File: config.mk
export PLATFORM = ihp-sg13g2
export DESIGN_NAME = led_pattern_seq_flat
export DESIGN_NICKNAME = d
export VERILOG_FILES = /design/src/rtl/led_pattern_seq_if.sv /design/src/rtl/led_pattern_seq.sv /design/src/flat_wrapper.sv
export SDC_FILE = /design/constraint.sdc
export NUM_CORES = 1
export LEC_CHECK = 0
export ABC_AREA = 1
export BUFFER_PORTS_ARGS = -buffer_cell sg13g2_buf_2
export CAP_MARGIN = 20
export CORE_ASPECT_RATIO = 0.75
export CORE_UTILIZATION = 53
export CTS_CLUSTER_SIZE = 6
export DETAILED_ROUTE_END_ITERATION = 16
export HOLD_SLACK_MARGIN = 0.03
export MAX_ROUTING_LAYER = Metal4
export PLACE_DENSITY = 0.79
export SLEW_MARGIN = 30
export SYNTH_ARGS = -nofsm -noshare
export SYNTH_HDL_FRONTEND = slang
export SYNTH_SLANG_ARGS = --single-unit
File: constraint.sdc
create_clock -name clk -period 1.72 [get_ports clk]
set_input_delay 0.344 -clock clk [delete_from_list [all_inputs] [get_ports clk]]
set_output_delay 0.344 -clock clk [all_outputs]
set_load 0.02 [all_outputs]
File: src/rtl/led_pattern_seq_if.sv
// led_pattern_seq_if: button/hold inputs and LED/mode/tick outputs of the sequencer; LED_PATTERN_BRIGHTNESS_EN adds brightness
interface led_pattern_seq_if #(parameter int NUM_LEDS = 5);
  logic btn_in;
  logic hold;
  logic [NUM_LEDS-1:0] led_out;
  logic [1:0] mode_out;
  logic tick_out;
`ifdef LED_PATTERN_BRIGHTNESS_EN
  logic [3:0] brightness;
  modport master(output btn_in, hold, brightness, input led_out, mode_out, tick_out);
  modport slave(input btn_in, hold, brightness, output led_out, mode_out, tick_out);
`else
  modport master(output btn_in, hold, input led_out, mode_out, tick_out);
  modport slave(input btn_in, hold, output led_out, mode_out, tick_out);
`endif
endinterface

File: src/rtl/led_pattern_seq.sv
// led_pattern_seq: N-LED pattern sequencer with debounced mode button and hold; LED_PATTERN_BRIGHTNESS_EN adds PWM brightness
module led_pattern_seq #(
  parameter int NUM_LEDS   = 5,
  parameter int PRESCALE_W = 22,
  parameter int DEBOUNCE_W = 16
) (
  input logic clk,
  input logic reset_n,
  led_pattern_seq_if.slave bus
);
  typedef enum logic [1:0] {COUNT, CHASE, BOUNCE, BLINK} mode_t;
  mode_t mode, mode_nx;
  logic [NUM_LEDS-1:0] pat, pat_nx, led;
  logic dir, dir_nx, go_right;
  logic [1:0] btn_s, hold_s;
  logic [DEBOUNCE_W-1:0] deb_cnt;
  logic [PRESCALE_W-1:0] pre;
  logic deb_btn, differ, accept, adv, tick;
`ifdef LED_PATTERN_BRIGHTNESS_EN
  logic [3:0] pwm;
`endif
  assign differ = btn_s[1] != deb_btn;
  assign accept = differ && &deb_cnt;
  assign adv = accept && btn_s[1];
  assign go_right = dir ^ (dir ? pat[0] : pat[NUM_LEDS-1]);
  assign bus.led_out = led;
  assign bus.mode_out = mode;
  assign bus.tick_out = tick;
  // input synchronisers, debounce counter and free-running prescaler
  always_ff @(posedge clk or negedge reset_n)
    if (!reset_n) begin
      btn_s <= '0;
      hold_s <= '0;
      deb_cnt <= '0;
      deb_btn <= 1'b0;
      pre <= '0;
      tick <= 1'b0;
`ifdef LED_PATTERN_BRIGHTNESS_EN
      pwm <= '0;
`endif
    end else begin
      btn_s <= {btn_s[0], bus.btn_in};
      hold_s <= {hold_s[0], bus.hold};
      deb_cnt <= differ && !accept ? deb_cnt + 1'b1 : '0;
      if (accept) deb_btn <= btn_s[1];
      pre <= pre + 1'b1;
      tick <= &pre;
`ifdef LED_PATTERN_BRIGHTNESS_EN
      pwm <= pwm + 1'b1;
`endif
    end
  // next mode and pattern: an advance reloads the pattern, hold drops ticks
  always_comb begin
    mode_nx = mode;
    pat_nx = pat;
    dir_nx = dir;
    if (adv) begin
      mode_nx = mode_t'(mode + 2'd1);
      pat_nx = (mode_nx == CHASE || mode_nx == BOUNCE) ? NUM_LEDS'(1) : '0;
      dir_nx = 1'b0;
    end else if (tick && !hold_s[1]) begin
      case (mode)
        COUNT: pat_nx = pat + 1'b1;
        CHASE: pat_nx = {pat[NUM_LEDS-2:0], pat[NUM_LEDS-1]};
        BOUNCE: begin
          pat_nx = go_right ? pat >> 1 : pat << 1;
          dir_nx = go_right;
        end
        default: pat_nx = ~pat;
      endcase
    end
  end
  // mode/pattern state and registered LED drive
  always_ff @(posedge clk or negedge reset_n)
    if (!reset_n) begin
      mode <= COUNT;
      pat <= '0;
      dir <= 1'b0;
      led <= '0;
    end else begin
      mode <= mode_nx;
      pat <= pat_nx;
      dir <= dir_nx;
`ifdef LED_PATTERN_BRIGHTNESS_EN
      led <= pat & {NUM_LEDS{pwm < bus.brightness}};
`else
      led <= pat;
`endif
    end
endmodule

File: src/flat_wrapper.sv
// flat-port wrapper written by rule: the top's interface ports become plain ports
module led_pattern_seq_flat 
#(
  parameter int NUM_LEDS   = 5,
  parameter int PRESCALE_W = 22,
  parameter int DEBOUNCE_W = 16
)
  (clk, reset_n, bus_btn_in, bus_hold, bus_led_out, bus_mode_out, bus_tick_out);
  led_pattern_seq_if #(.NUM_LEDS(NUM_LEDS)) bus_i ();
  input logic clk;
  input logic reset_n;
  input wire logic [$bits(bus_i.btn_in)-1:0] bus_btn_in;
  input wire logic [$bits(bus_i.hold)-1:0] bus_hold;
  output wire logic [$bits(bus_i.led_out)-1:0] bus_led_out;
  output wire logic [$bits(bus_i.mode_out)-1:0] bus_mode_out;
  output wire logic [$bits(bus_i.tick_out)-1:0] bus_tick_out;
  assign bus_i.btn_in = bus_btn_in;
  assign bus_i.hold = bus_hold;
  assign bus_led_out = bus_i.led_out;
  assign bus_mode_out = bus_i.mode_out;
  assign bus_tick_out = bus_i.tick_out;
  led_pattern_seq #(.NUM_LEDS(NUM_LEDS), .PRESCALE_W(PRESCALE_W), .DEBOUNCE_W(DEBOUNCE_W)) u_core (.clk(clk), .reset_n(reset_n), .bus(bus_i));
endmodule
### Yosys cells after proc, flatten, opt, wreduce, memory -nomap -nowiden

Index checks and enable logic that the tools add are counted.

| operators by class | value |
|---|---|
| reductions and logical operators | 13 |
| bitwise operators | 2 |
| mux-type cells | 10 |
| add/subtract/negate cells | 4 |
| equal/unequal tests | 5 |

Operators with widths:

| operator | count |
|---|---|
| adder 22 x 1 -> 22 bit, second input constant | 1 |
| AND reduction 22 bit | 1 |
| adder 16 x 1 -> 16 bit, second input constant | 1 |
| two-way mux 16 bit | 1 |
| AND reduction 16 bit | 1 |
| two-way mux 5 bit | 3 |
| case mux 5 bit (3 select lines) | 1 |
| adder 5 x 1 -> 5 bit, second input constant | 1 |
| two-way mux 1 bit | 5 |
| NOT 5 bit | 1 |
| equality test 2 x 1 -> 1 bit, second input constant | 2 |
| equality test 2 bit, second input constant | 2 |
| logical AND 1 bit | 4 |
| nonzero test 2 bit | 2 |
| adder 2 x 1 -> 2 bit, second input constant | 1 |
| zero test 1 bit | 2 |
| zero test 2 bit | 1 |
| AND reduction 2 bit | 1 |
| logical OR 1 bit | 1 |
| != test 1 bit | 1 |
| bitwise XOR 1 bit | 1 |

| storage, ports and cells | value |
|---|---|
| register bits | 57 |
| input bits | 4 |
| word-level logic and storage cells | 44 |
| output and inout port bits | 8 |

### Depth between registers and ports, before layout

Gate-level depths: netlist (run 1).

| depth | value |
|---|---|
| depth after elaboration | 6 |
| depth in mapped cells | 13 |
| depth with buffers taken out | 13 |

### Least setup slack after synthesis (run 1)

OpenSTA, ideal clock, no wires.

| timing path | value |
|---|---|
| path kind | reg-to-reg |
| from | register u_core.pre[0] |
| to | register u_core.pre[21] |
| clock period less this slack | 1.629 ns |
| setup slack | 0.091 ns |
| cell stages (with the launch flop) | 12 |
| setup time | 0.126 ns |
| buffers on the path | 0 |
| arrival time | 1.503 ns |
| data required time | 1.594 ns |
| path through | dfrbpq_1 > nand3_1 > nor3_2 > nand4_1 > nor2_2 > nand2_2 > nor2b_2 > nand3_1 > nor2_2 > nand3_1 > nor2_2 > xnor2_1 |

| between the ends | value |
|---|---|
| word-level cells in the longest chain between the ends | 1 |

Ends and longest elaborated chain:

| what | line | RTL |
|---|---|---|
| from (decl) | led_pattern_seq.sv:17 | `logic [PRESCALE_W-1:0] pre;` |
| from (signal assigned) | led_pattern_seq.sv:46 | `pre <= pre + 1'b1;` |
| adder 22 x 1 -> 22 bit | led_pattern_seq.sv:46 |  |

Every way passes these cells.
A chain may end at the register's enable or synchronous reset.

### Worst setup path after layout (run 1)

| timing path | value |
|---|---|
| from | register u_core.deb_cnt[1] |
| to | register u_core.deb_cnt[1] |

| between the ends | value |
|---|---|
| word-level cells in the longest chain between the ends | 5 |
| elaborated cells between the ends (all ways) | 6 |
| classes of those cells | 1 x add/sub; 1 x mux; 4 x reduce/logical |

Ends and longest elaborated chain:

| what | line | RTL |
|---|---|---|
| from (decl) | led_pattern_seq.sv:16 | `logic [DEBOUNCE_W-1:0] deb_cnt;` |
| from (signal assigned) | led_pattern_seq.sv:44 | `deb_cnt <= differ && !accept ? deb_cnt + 1'b1 : '0;` |
| parallel branches: the longest is 4 deep, another holds adder 16 x 1 -> 16 bit | -- |  |
| two-way mux 16 bit * | led_pattern_seq.sv:44 |  |

Every way passes the cells marked *.

==> flow_results.org, run 1 <==
** Job
- Max Cap Violations :: 0

** Synthesis
- In this run the cell area of the synthesized design comes to ~4500 µm².
- The number of nets handed over by synthesis was about 250.
- Mapped Cells :: 247
- Number of distinct standard cells referenced by the synthesized netlist :: 24
- For this run, the number of Yosys warnings is 1.
- A synthesized cell averages between 15 and 20 µm².
- For this run, the register share of the synthesized area comes to a little over 60%.
- Seq cells post-synth :: 57

** Floorplanning
- Y dimension of the die :: 114.8 µm
- Boundary pin count :: 12
- Width of the chip :: around 140 µm
- For this configuration, the core starts out at a cell density of about 56%.
- Number of core rows :: 20
- The core region is ~8000 µm².
- Number of tapcells :: 0
- The floorplan step defined a die boundary enclosing 16,240 µm².

** GRT
- Total grt overflow :: 0
- First-pass GRT wire length :: around 9.7 mm
- The number of antenna violations at the first check in global routing came to 0.
- Number of global-route vias before repair :: ~1,800
- All-layer global routing usage :: just under 8%
- Pin count of the biggest net entering global routing :: 17

** Timing
- Worst Clk Skew :: ~0.004 ns
- The number of max-fanout violations in the final report was 1.
- Min cycle time layout :: between 1.5 and 2 ns
- Setup violations remaining at the end of the flow were counted as 1.
- The final-report hold violation count came to 0.
- The final critical path takes up 103.9% of the cycle.
- In the final timing run, aggregate negative setup slack is -0.06722 ns.
- Setup repair after global routing missed its margin :: yes
- Headroom to the max-slew limit came out at around 88%.
- The max-slew violation total from the final report came to 0.
- Pin slew with the least headroom to its limit :: 0.3034 ns
- Final worst slack :: -0.06722 ns
- Highest clock rate :: ~560 MHz

** Final layout
- Across the whole layout, storage elements account for 2798 µm².
- Share of final-layout standard cells stronger than drive strength 1 :: 16.91%
- Summing all multi-input logic gate instances after layout gives ~1500 µm².
- For this run, the share of the core covered by cells in the final layout is 69.95%.
- Number of nets in the layout :: about 350
- Compared with the post-synthesis result, the final layout area differs by 24.58%.
- Number of fill cells :: 357
- 0 antenna diodes ended up in the layout.

** Detailed routing
- Initial detailed-routing violation count :: 102
- DRC errors left :: 0
- After detailed routing, the total wire length is between 6 and 7 mm.
- Dividing the detail-routed wire length by the instance count gives 19.88 µm.
- DRT Pass-1 Iters :: 4
- Using the TritonRoute via totals, the vias-per-cell ratio works out to about 5.7.
- Antenna Violating Nets Remaining :: 0
- The final route contains around 2,000 vias.

** CTS
- After clock tree synthesis, the clock-pin slew on the worst setup and hold paths is about 0.030 ns.
- Level count of the clock H-tree :: 4
- Clock net sink count :: 57
- Number of buffers on the longest clock path :: 2
- TritonCTS built the clock tree.
- Buffer cell driving the clock tree root :: sg13g2_buf_4
- Clock latency on the worst-skew pair :: roughly 0.33 ns
- # hold bufs at CTS :: 0
- Clock buffers created by TritonCTS :: 17

** Power
- Peak supply drop :: 4980 µV
- Internal Pwr Total :: roughly 2.5 mW
- The clock network is responsible for a little under two fifths of the overall power.
- Pwr/cell area :: ~530 nW/µm²
- Sw Share :: 14.15%
- Combinational share of power :: 2.0%
- In this run the power spent charging and discharging nets is around 420 µW.
- Registers are responsible for 60.9% of the overall power.
- LEAKAGE :: about 190 nW

** Critical path
- Data on the critical path arrives at its endpoint at between 1.5 and 2 ns.
- Worst EP required :: 1.92 ns
- Biggest cell delay along the critical path :: 0.19 ns
- STA classifies the critical path startpoint as a register.
- On the critical path, the stage with the largest delay is an instance of sg13g2_dfrbpq_2.
- The critical path in this run is classified as reg -> reg.
- Cell-by-cell listing of the critical path :: buf_1 -> buf_1 -> buf_1 -> buf_1 -> buf_1 -> buf_1 -> buf_1 -> buf_1 -> buf_1 -> buf_1 -> buf_1 -> buf_1 -> buf_1 -> buf_1 -> buf_1 -> buf_1 -> buf_1 -> buf_1 -> buf_1 -> nor2_1 -> nor3_2
- The cell that appears most often on the critical path is sg13g2_buf_1.
- Maximum fanout along the worst path :: 2
- STA classifies the critical path endpoint as a register.

** Placed design
- The count of buffers added on input and output ports is 11.
- OpenSTA, run right after detailed placement, puts the worst setup slack at approximately 0.011 ns.
- Detailed-placement wirelength estimate :: slightly above 4 mm
- The congestion estimate from routability-driven global placement came to 0.5511.

** Status
- Status :: finished with violations
- The checks that failed: max-fanout violations, negative setup slack.

** Worst hold path
- In this run the worst hold path is classified as in -> reg.
## stage by stage
step	instances	instance area [µm²]	hold WS, ns	power, mW
final	349	5610	0.1014	2.945
after global routing	349	5610	0.07032	3.045
after CTS	299	5182	0.09021	2.938
after detailed placement	275	4752	0.1842	1.845
after global placement	275	4752	0.1839	1.844
after floorplan	247	4503	0.1836	1.818
## logic make-up (layout without fill, tap and decap cells)
kind of cell / after synthesis / count (layout) / share of synthesized area, %
XOR/XNOR: 20 / 20 / 6.446
AND/OR/NAND/NOR: 113 / 113 / 22.16
multiplexers: 1 / 1 / 0.4432
buffers and inverters: 35 / 137 / 4.351
flip-flops: 57 / 57 / 62.01
AO/OA/AOI/OAI: 21 / 21 / 4.593
## worst paths after layout
path	startpoint	end	slack (ns)	cells past startpoint
max	u_core.deb_cnt[1]$_DFF_PN0_	u_core.deb_cnt[1]$_DFF_PN0_	-0.07	21
min in group asynchronous	reset_n	u_core.pre[11]$_DFF_PN0_	0.26	1
max reg2reg	u_core.deb_cnt[1]$_DFF_PN0_	u_core.deb_cnt[1]$_DFF_PN0_	-0.07	21
min reg2reg	u_core.hold_s[0]$_DFF_PN0_	u_core.hold_s[1]$_DFF_PN0_	0.19	0
min	bus_btn_in	u_core.btn_s[0]$_DFF_PN0_	0.10	1
max in group asynchronous	reset_n	u_core.deb_cnt[0]$_DFF_PN0_	1.05	3
## area by class of cell
class                           instances  area share [%]
Timing Repair Buffer                   80           11.80
Sequential cell                        57           49.87
Multi-Input combinational cell        155           27.46
Clock inverter                          7          0.6792
Inverter                               33           3.202
Clock buffer                           17           6.986
## placed cells by master, fill, tap and decap left out, drive strengths merged
master / instances
nand4: 3
inv: 40
nor2: 31
nand2: 26
and4: 1
buf: 97
xor2: 9
nor3: 21
o21ai: 9
nand2b: 1
a21oi: 9
dfrbpq: 57
and2: 2
nand3b: 1
mux2: 1
nor2b: 10
a221oi: 3
nand3: 17
xnor2: 11
## sequential cells by signal (all words and copies together) (netlist names)
register,count
u_core.btn_s,2
u_core.bus.led_out,5
u_core.bus.mode_out,2
u_core.bus.tick_out,1
u_core.deb_btn,1
u_core.deb_cnt,16
u_core.dir,1
u_core.hold_s,2
u_core.pat,5
u_core.pre,22
## power by group through the flow
stage	Sequential (mW)	Combinational (mW)	Clock, mW
4_1_cts	1.79	0.0353	1.11
3_5_place_dp	1.81	0.0352	0
6_report	1.79	0.0593	1.09
2_1_floorplan	1.81	0.00796	0
5_1_grt	1.79	0.0649	1.19
3_3_place_gp	1.81	0.0346	0
## synth_stat cells
cell type / number / share of area [%]
sg13g2_dfrbpq_1: 57 / 62
sg13g2_nor3_2: 3 / 1.1
sg13g2_o21ai_1: 9 / 1.8
sg13g2_and2_1: 2 / 0.40
sg13g2_nand4_1: 3 / 0.73
sg13g2_nor2_1: 26 / 4.2
sg13g2_and4_1: 1 / 0.32
sg13g2_nor2b_2: 3 / 0.85
sg13g2_buf_2: 1 / 0.20
sg13g2_xor2_1: 9 / 2.9
sg13g2_nand2b_1: 1 / 0.20
sg13g2_nor2_2: 5 / 1.2
sg13g2_inv_1: 33 / 4.0
sg13g2_nand3_1: 17 / 3.4
sg13g2_nor3_1: 18 / 3.6
sg13g2_nand2_2: 3 / 0.73
sg13g2_xnor2_1: 11 / 3.5
sg13g2_mux2_2: 1 / 0.44
sg13g2_a221oi_1: 3 / 0.97
sg13g2_nand2_1: 23 / 3.7
sg13g2_buf_1: 1 / 0.16
sg13g2_nand3b_1: 1 / 0.28
sg13g2_a21oi_1: 9 / 1.8
sg13g2_nor2b_1: 7 / 1.4
## routing by layer
metal | wire length [µm] | vias to the layer above | GRT usage [%] | share of wire, %
Metal1 | - | 1043 | - | -
Metal2 | 3595 | 873 | 12.86 | 52
Metal3 | 3087 | 56 | 9.952 | 45
Metal4 | 254 | 0 | 0.02978 | 3.7
Metal5 | 0 | - | - | 0
## what timing repair did
action	4_1_cts	5_1_grt
setup endpoints to repair	0	21
setup buffers	0	50
resized for setup	0	16
## critical path, delay by kind of cell (launching register included)
| family | cells | cell delay [ns] |
|---|---|---|
| simple gates | 2 | 0.14 |
| buf+inv | 19 | 1.32 |
| flops | 1 | 0.19 |
No activity file was read; power rests on OpenSTA's default activity.
==> run 2, diff against run 1 <==
- CORE_ASPECT_RATIO: 0.75 -> not set
==> run 2 against run 1 <==
  * The flow still finishes with violations (max-fanout violations, negative setup slack)
  * Die area fell by 0.41%
  * Register-to-register slack improved by 0.06 ns
  * Critical path depth fell by 7
  * Via count fell by 9.2%
  * Non-clock buffer count fell by 34
  * Clock power barely moved
  * Count of clock-buffer cells in the layout did not move
  * Cell count fell by 9.7%
  * Critical path type unchanged
  * Largest power group unchanged
==> flow_results.org, run 2 (synthesized netlist as in run 1, its figures left out) <==
** Status
- The flow ran to the end, but the final reports show violations.
- The checks that failed: max-fanout violations, negative setup slack.

** Placed design
- The global placer's final weighted congestion came to 0.5582 (+1.3%).
- The number of port buffers is 11 (unchanged).
- The post-DP HPWL came to 4.270 mm (+3.8%).
- The placed cell count is 276 (+0.36%).

** Critical path
- Critical path endpoint category :: register
- The required time of the worst setup path came to 1.93 ns (about the same).
- The signal on the critical path passes through nand2_2 -> nor2b_2 -> nand2_2 -> nor2b_2 -> nand3_1 -> nor3_2 -> nand3_1 -> nor3_2 -> nand3_1 -> nor2_2 -> buf_1 -> nor2_1 -> nand2_1 -> nand2_1.
- The highest fanout seen on the critical path came to 7 (+5).
- Kind of critical path :: reg -> reg
- Slowest cell on crit path :: sg13g2_dfrbpq_2
- Startpoint types :: register
- Critical path's most frequent cell :: sg13g2_nand3_1
- The arrival time reported for the critical path endpoint was 1.93 ns (-0.06 ns).
- Biggest cell delay along the critical path :: 0.19 ns (about the same)

** CTS
- The clock transition at the register clock pins on the worst setup and hold paths after CTS is 0.03 ns (about the same).
- The TritonCTS buffer count is 17 (unchanged).
- TritonCTS built the clock tree.
- Clock latency on the worst-skew pair :: 0.33 ns (about the same)
- The number of buffers between clock root and the deepest sink came to 2 (unchanged).
- # hold bufs at CTS :: 0 (unchanged)
- Level count of the clock H-tree :: 4 (unchanged)
- The root buffer cell chosen for the clock tree is sg13g2_buf_4.
- Clock net sink count :: 57 (unchanged)

** Power
- The net switching power is 400.5 µW (-3.9%).
- Clk pwr share :: 37.2% (about the same)
- Internal Pwr Total :: 2.513 mW (-0.60%)
- Sw Share :: 13.74% (-0.40 points)
- Pwr/cell area :: 550.8 nW/µm² (+4.9%)
- The combinational fraction of design power was 1.2% (-0.8 points).
- Peak supply drop :: 4630 µV (-7.0%)
- The share of power burned in registers was 61.6% (+0.7 points).
- LEAKAGE :: 219.6 nW (+16%)

** Timing
- The max-slew violation total from the final report came to 0 (unchanged).
- Min cycle time layout :: 1.724 ns (-0.06299 ns)
- Period utilisation layout :: 100.2% (-3.7 points)
- The worst hold margin came to 0.1029 ns (+0.001477 ns).
- Highest clock rate :: 580.0 MHz (+3.7%)
- The final setup slack of the worst path is -0.004232 ns (+0.06299 ns).
- The final setup violation count was 1 (unchanged).
- The number of max-fanout violations in the final report is 1 (unchanged).
- Setup repair after global routing missed its margin :: yes
- The final-report hold violation count is 0 (unchanged).
- Worst Clk Skew :: 0.004776 ns (+0.0007438 ns)
- The worst relative slew slack came to 88.86% (+0.96 points).
- The transition time at the pin with the least slew margin was 0.2794 ns (-0.02398 ns).

** Floorplanning
- The effective utilization at floorplan came to 54.14% (-2.0 points).
- Core Footprint :: 8317 µm² (+3.7%)
- Width of the chip :: 127.2 µm (-10%)
- The tap cell count came to 0 (unchanged).
- The full die area came to 16,170 µm² (-0.41%).
- Number of core rows :: 24 (+20%)
- The top-level port count came to 12 (unchanged).
- Y dimension of the die :: 127.2 µm (+11%)

** Final layout
- Number of antenna repair diodes :: 0 (unchanged)
- Register bank with the most flops :: u_core.pre
- Number of fill cells :: 409 (+15%)
- Number of nets in the layout :: 314 (-9.8%)
- The final core utilization was 63.61% (-6.3 points).
- Commonest non-fill, non-tap cell in the layout :: sg13g2_dfrbpq_1
- Flip-flop count of the largest register, all copies and words added :: 22 (unchanged)
- The area growth from synthesis to layout is 17.49%.
- Highest-count cells in the layout ignoring fill and taps :: sg13g2_dfrbpq_1, sg13g2_inv_1, sg13g2_buf_1
- In the final layout, the registers with the most flip-flops are u_core.pre x22, u_core.deb_cnt x16.
- Share of final-layout standard cells stronger than drive strength 1 :: 16.83% (-0.080 points)
- Final Instance Count excl. Fillers :: 315 (-9.7%)

** Job
- The count of maximum capacitance violations came to 0 (unchanged).

** GRT
- The total congestion overflow came to 0 (unchanged).
- Number of global-route vias before repair :: 1,831 (+1.9%)
- First-pass GRT wire length :: 10.20 mm (+5.2%)
- Initial antenna violation count :: 0 (unchanged)
- Pin count of the biggest net entering global routing :: 17 (unchanged)
- The global-route total usage across every layer was 8.122% (+0.26 points).

** Detailed routing
- The number of nets still failing antenna checks after routing is 0 (unchanged).
- Overall routed net length :: 5.973 mm (-14%)
- DRT Pass-1 Iters :: 4 (unchanged)
- The routed wire length per instance was 18.96 µm (-4.6%).
- Detailed-route via count :: 1,790 (-9.2%)
- DRC errors left :: 0 (unchanged)
- Initial detailed-routing violation count :: 81 (-21%)
- The mean number of vias per cell is 5.683 (+0.57%).

** Worst hold path
- Worst min-delay path category :: in -> reg
[run 2: cell count changes in the layout (fill, tap and decap cells not counted), sizes merged]
cell / change
buf: -34
[run 2: power groups by stage]
stage | clock network, mW | logic (mW) | registers [mW]
2_1_floorplan | 0 | 0.00796 | 1.81
3_3_place_gp | 0 | 0.0323 | 1.81
3_5_place_dp | 0 | 0.0330 | 1.81
4_1_cts | 1.11 | 0.0335 | 1.79
5_1_grt | 1.17 | 0.0390 | 1.79
6_report | 1.08 | 0.0340 | 1.80
[run 2: final timing paths]
path	to	cells past startpoint	startpoint	slack (ns)
worst max-delay path	u_core.pat[0]$_DFFE_PN0P_	14	u_core.deb_cnt[1]$_DFF_PN0_	-0.004
worst min-delay path	u_core.btn_s[0]$_DFF_PN0_	1	bus_btn_in	0.10
worst max register to register	u_core.pat[0]$_DFFE_PN0P_	14	u_core.deb_cnt[1]$_DFF_PN0_	-0.004
worst min register to register	u_core.hold_s[1]$_DFF_PN0_	0	u_core.hold_s[0]$_DFF_PN0_	0.20
max in group asynchronous	u_core.deb_cnt[0]$_DFF_PN0_	3	reset_n	1.01
min in group asynchronous	u_core.pre[14]$_DFF_PN0_	1	reset_n	0.24
[run 2: stage by stage]
stage                     power (mW)  area [µm²]  setup slack [ns]   TNS [ns]
after floorplan                1.818        4503           0.09106          0
after global placement         1.842        4736           0.08951          0
after CTS                      2.936        5166           0.01362          0
final                          2.914        5291         -0.004232  -0.004232
after global routing           3.006        5291           -0.1073     -1.479
after detailed placement       1.843        4736           0.02225          0
[run 2: cell type report]
cell class,instances,area [µm²],share of cell area [%]
Multi-Input combinational cell,155,1519,28.70
Inverter,33,179.6,3.395
Timing Repair Buffer,46,362.9,6.859
Clock inverter,7,38.10,0.7202
Sequential cell,57,2800,52.91
Clock buffer,17,391.9,7.407
[run 2: what timing repair did]
| item | in CTS | in global routing |
|---|---|---|
| endpoints found under the setup margin | 0 | 20 |
| resized for setup | 0 | 8 |
| setup buffers | 0 | 15 |
[run 2: worst max-delay path, delay by kind of cell, from the launching register on]
kind	cells	cell delay (ns)
simple gates	13	1.31
buf+inv	1	0.11
flops	1	0.19
[run 2: routing by layer]
| layer | global-route usage (%) | part of all wire (%) | vias to the layer above | wire [µm] |
|---|---|---|---|---|
| Metal3 | 8.997 | 43 | 26 | 2553 |
| Metal4 | 0 | 1.2 | 0 | 73 |
| Metal1 | - | - | 979 | - |
| Metal2 | 15.08 | 56 | 785 | 3346 |
| Metal5 | - | 0 | - | 0 |
==> run 3, diff against run 2 <==
- CORE_ASPECT_RATIO: not set -> 0.9
==> run 3 against run 2 <==
  * The run ends with max-fanout violations unresolved
  * Clock power is essentially flat
  * Wire length fell by 4.7%
  * Global-route usage down 1.0 points
  * Utilization grew 2.2 points
  * Non-clock buffer count down 4
  * Sequential power about the same
==> flow_results.org, run 3 (synthesized netlist as in run 1, its figures left out) <==
** Status
- The run finished, with violations left.
- The final reports fail on max-fanout violations.

** Power
- The power density over the cells was 549.5 nW/µm² (-0.25%).
- The leakage power is 206.0 nW (-6.2%).
- The peak ir drop on the vdd network came to 5168 µV (+12%).
- Final total power :: 2.900 mW (-0.48%)

** Critical path
- The delay of the slowest critical-path stage came to 0.20 ns (about the same).
- For this design, the slowest cell found on the critical path is sg13g2_dfrbpq_2.
- The most numerous cell type found on the critical path is sg13g2_nand3_1.
- Cell-by-cell listing of the critical path :: nand2_2 -> nor2b_2 -> nand2_2 -> nor2b_2 -> nand3_1 -> nor3_2 -> nand3_1 -> nor3_2 -> nand3_1 -> nor2_2 -> buf_2 -> a221oi_1
- Maximum fanout along the worst path :: 8 (+1)
- The arrival time reported for the critical path endpoint was 1.82 ns (-0.11 ns).
- The cell depth of the worst flop-to-flop path came to 12 (-2).
- The required time of the worst setup path came to 1.91 ns (-0.02 ns).
- The worst setup path is launched from a register.
- Kind of critical path :: reg -> reg
- Critical path endpoint category :: register

** Floorplanning
- Full die area :: 16,180 µm² (about the same)
- The tap cell count is 0 (unchanged).
- The number of standard-cell rows in the floorplan is 22 (-8.3%).
- The core footprint was 8023 µm² (-3.5%).
- The top-level port count was 12 (unchanged).
- Starting Density :: 56.13% (+2.0 points)
- The vertical extent of the die is 122.5 µm (-3.7%).
- Width of the chip :: 132.2 µm (+3.9%)

** Timing
- The transition time at the pin with the least slew margin came to 0.2683 ns (-0.01112 ns).
- Period utilisation layout :: 94.45% (-5.8 points)
- Number of max-fanout violations in the final report :: 1 (unchanged)
- The final setup violation count was 0 (-1).
- The final setup slack of the worst path was 0.09553 ns (+0.09976 ns).
- The shortest period the worst path allows came to 1.624 ns (-0.09976 ns).
- Worst Clk Skew :: 0.006738 ns (+0.001961 ns)
- The timing-limited maximum frequency is 615.6 MHz (+6.1%).
- Max-slew headroom :: 89.30% (+0.44 points)
- The worst hold margin came to 0.1086 ns (+0.005722 ns).
- The final-report hold violation count is 0 (unchanged).
- Count of pins over their slew limit :: 0 (unchanged)

** Final layout
- The final core utilization is 65.78% (+2.2 points).
- Number of fill cells :: 368 (-10%)
- More flip-flops sit in one register than any other, and that register is u_core.pre.
- The area growth from synthesis to layout is 17.20%.
- Number of antenna repair diodes :: 0 (unchanged)
- Largest registers ranked by flip-flop count :: u_core.pre x22, u_core.deb_cnt x16
- The number of nets at the end of the flow was 310 (-1.3%).
- The flip-flop count of the largest register, all copies and words added came to 22 (unchanged).
- Area of all placed cells without fillers :: 5278 µm² (-0.24%)
- Share of final-layout standard cells stronger than drive strength 1 :: 16.40% (-0.43 points)
- Area of all sequential standard cells :: 2794 µm² (-0.19%)
- Footprint of the multi-input gates :: 1526 µm² (+0.48%)
- Highest-count cells in the layout ignoring fill and taps :: sg13g2_dfrbpq_1, sg13g2_inv_1, sg13g2_nor2_1, sg13g2_buf_1, sg13g2_nand2_1
- The library cell used most frequently in the layout, excluding fill and tap cells, is sg13g2_dfrbpq_1.

** GRT
- Initial antenna violation count :: 0 (unchanged)
- The maximum number of pins on one net before global-route repair was 17 (unchanged).
- GR peak layer :: Metal2
- GR Util Metal2 :: 12.90% (-2.2 points)
- Total grt overflow :: 0 (unchanged)
- Number of global-route vias before repair :: 1,716 (-6.3%)
- Routing usage on Metal4 :: 0% (unchanged)
- The global-route wire length before repair is 9.482 mm (-7.1%).
- Metal3 routing resource usage after global routing :: 8.152% (-0.85 points)
- The global-route total usage across every layer is 7.122% (-1.0 points).

** Worst hold path
- Worst hold path cell count :: 1 (unchanged)
- The tightest min-delay check is of the in -> reg type.

** Detailed routing
- DRT Pass-1 Iters :: 4 (unchanged)
- The routed wire length per instance is 18.30 µm (-3.5%).
- The routed wire length on Metal4 was 188 µm (+160%).
- Overall routed net length :: 5.691 mm (-4.7%)
- The Metal3 layer wire length in the routed design was 2.492 mm (-2.4%).
- WL Metal2 :: 3.011 mm (-10%)
- Antenna Violating Nets Remaining :: 0 (unchanged)
- Vias per inst :: 5.698 (+0.27%)
- Initial detailed-routing violation count :: 47 (-42%)
- Detailed-route via count :: 1,772 (-1.0%)
- The DRC violation count after routing is 0 (unchanged).

** Placed design
- Gpl congestion :: 0.5512 (-1.3%)
- Number of I/O port buffers :: 11 (unchanged)
- Area after detailed placement :: 4717 µm² (-0.38%)
- Detailed-placement wirelength estimate :: 4.113 mm (-3.7%)
- Placement-stage worst setup slack :: -0.01087 ns (-0.03311 ns)

** CTS
- Level count of the clock H-tree :: 4 (unchanged)
- The TritonCTS buffer count was 17 (unchanged).
- Clock net sink count :: 57 (unchanged)
- Clock latency on the worst-skew pair :: 0.32 ns (about the same)
- The clock transition at the register clock pins on the worst setup and hold paths after CTS came to 0.03 ns (about the same).
- TritonCTS built the clock tree.
- Number of buffers on the longest clock path :: 2 (unchanged)
- Buffer cell driving the clock tree root :: sg13g2_buf_4
- The number of buffers inserted for hold repair after clock tree synthesis came to 0 (unchanged).

** Job
- The count of maximum capacitance violations is 0 (unchanged).
==> run 3: report_power, final <==
part	switching (mW)	total, mW	internal, mW
Clock	0.362	1.07	0.710
Sequential	0.00296	1.79	1.79
Combinational	0.0236	0.0343	0.0106
Total	0.388	2.90	2.51
==> run 3: what timing repair did <==
item,in CTS,in global routing
resized for setup,0,6
setup endpoints to repair,7,22
pin swaps,1,9
setup buffers,1,13
==> run 3: layout make-up <==
| class | instances | area share (%) |
|---|---|---|
| clock buffer | 17 | 7.425 |
| multi-input combinational | 155 | 28.91 |
| sequential | 57 | 52.94 |
| inverter | 33 | 3.403 |
| clock inverter | 7 | 0.7219 |
| timing repair buffer | 42 | 6.600 |
==> run 3: worst max-delay path, delay by kind of cell (launching register included) <==
family | cells | cell delay (ns)
and+or+nand+nor | 10 | 1.14
DFF | 1 | 0.20
buffers and inverters | 1 | 0.14
AOI/OAI and AO/OA | 1 | 0.04
==> run 3: through the flow <==
stage	instances	TNS (ns)
floorplan	247	0
global placement	273	0
detailed placement	273	-0.02426
CTS	298	0
global route	311	-0.3128
finish	311	0
==> run 3: final timing paths <==
kind,start,end,slack [ns]
max in group asynchronous,reset_n,u_core.pre[3]$_DFF_PN0_,1.01
worst max-delay path,u_core.deb_cnt[0]$_DFF_PN0_,u_core.pat[1]$_DFFE_PN0P_,0.1
worst max register to register,u_core.deb_cnt[0]$_DFF_PN0_,u_core.pat[1]$_DFFE_PN0P_,0.1
worst min register to register,u_core.hold_s[0]$_DFF_PN0_,u_core.hold_s[1]$_DFF_PN0_,0.19
worst min-delay path,bus_btn_in,u_core.btn_s[0]$_DFF_PN0_,0.11
min in group asynchronous,reset_n,u_core.deb_btn$_DFFE_PN0P_,0.25
==> run 3: routing by layer <==
| metal | share of wire (%) | vias to the layer above |
|---|---|---|
| Metal5 | 0 | - |
| Metal4 | 3.3 | 0 |
| Metal3 | 44 | 36 |
| Metal2 | 53 | 765 |
| Metal1 | - | 971 |
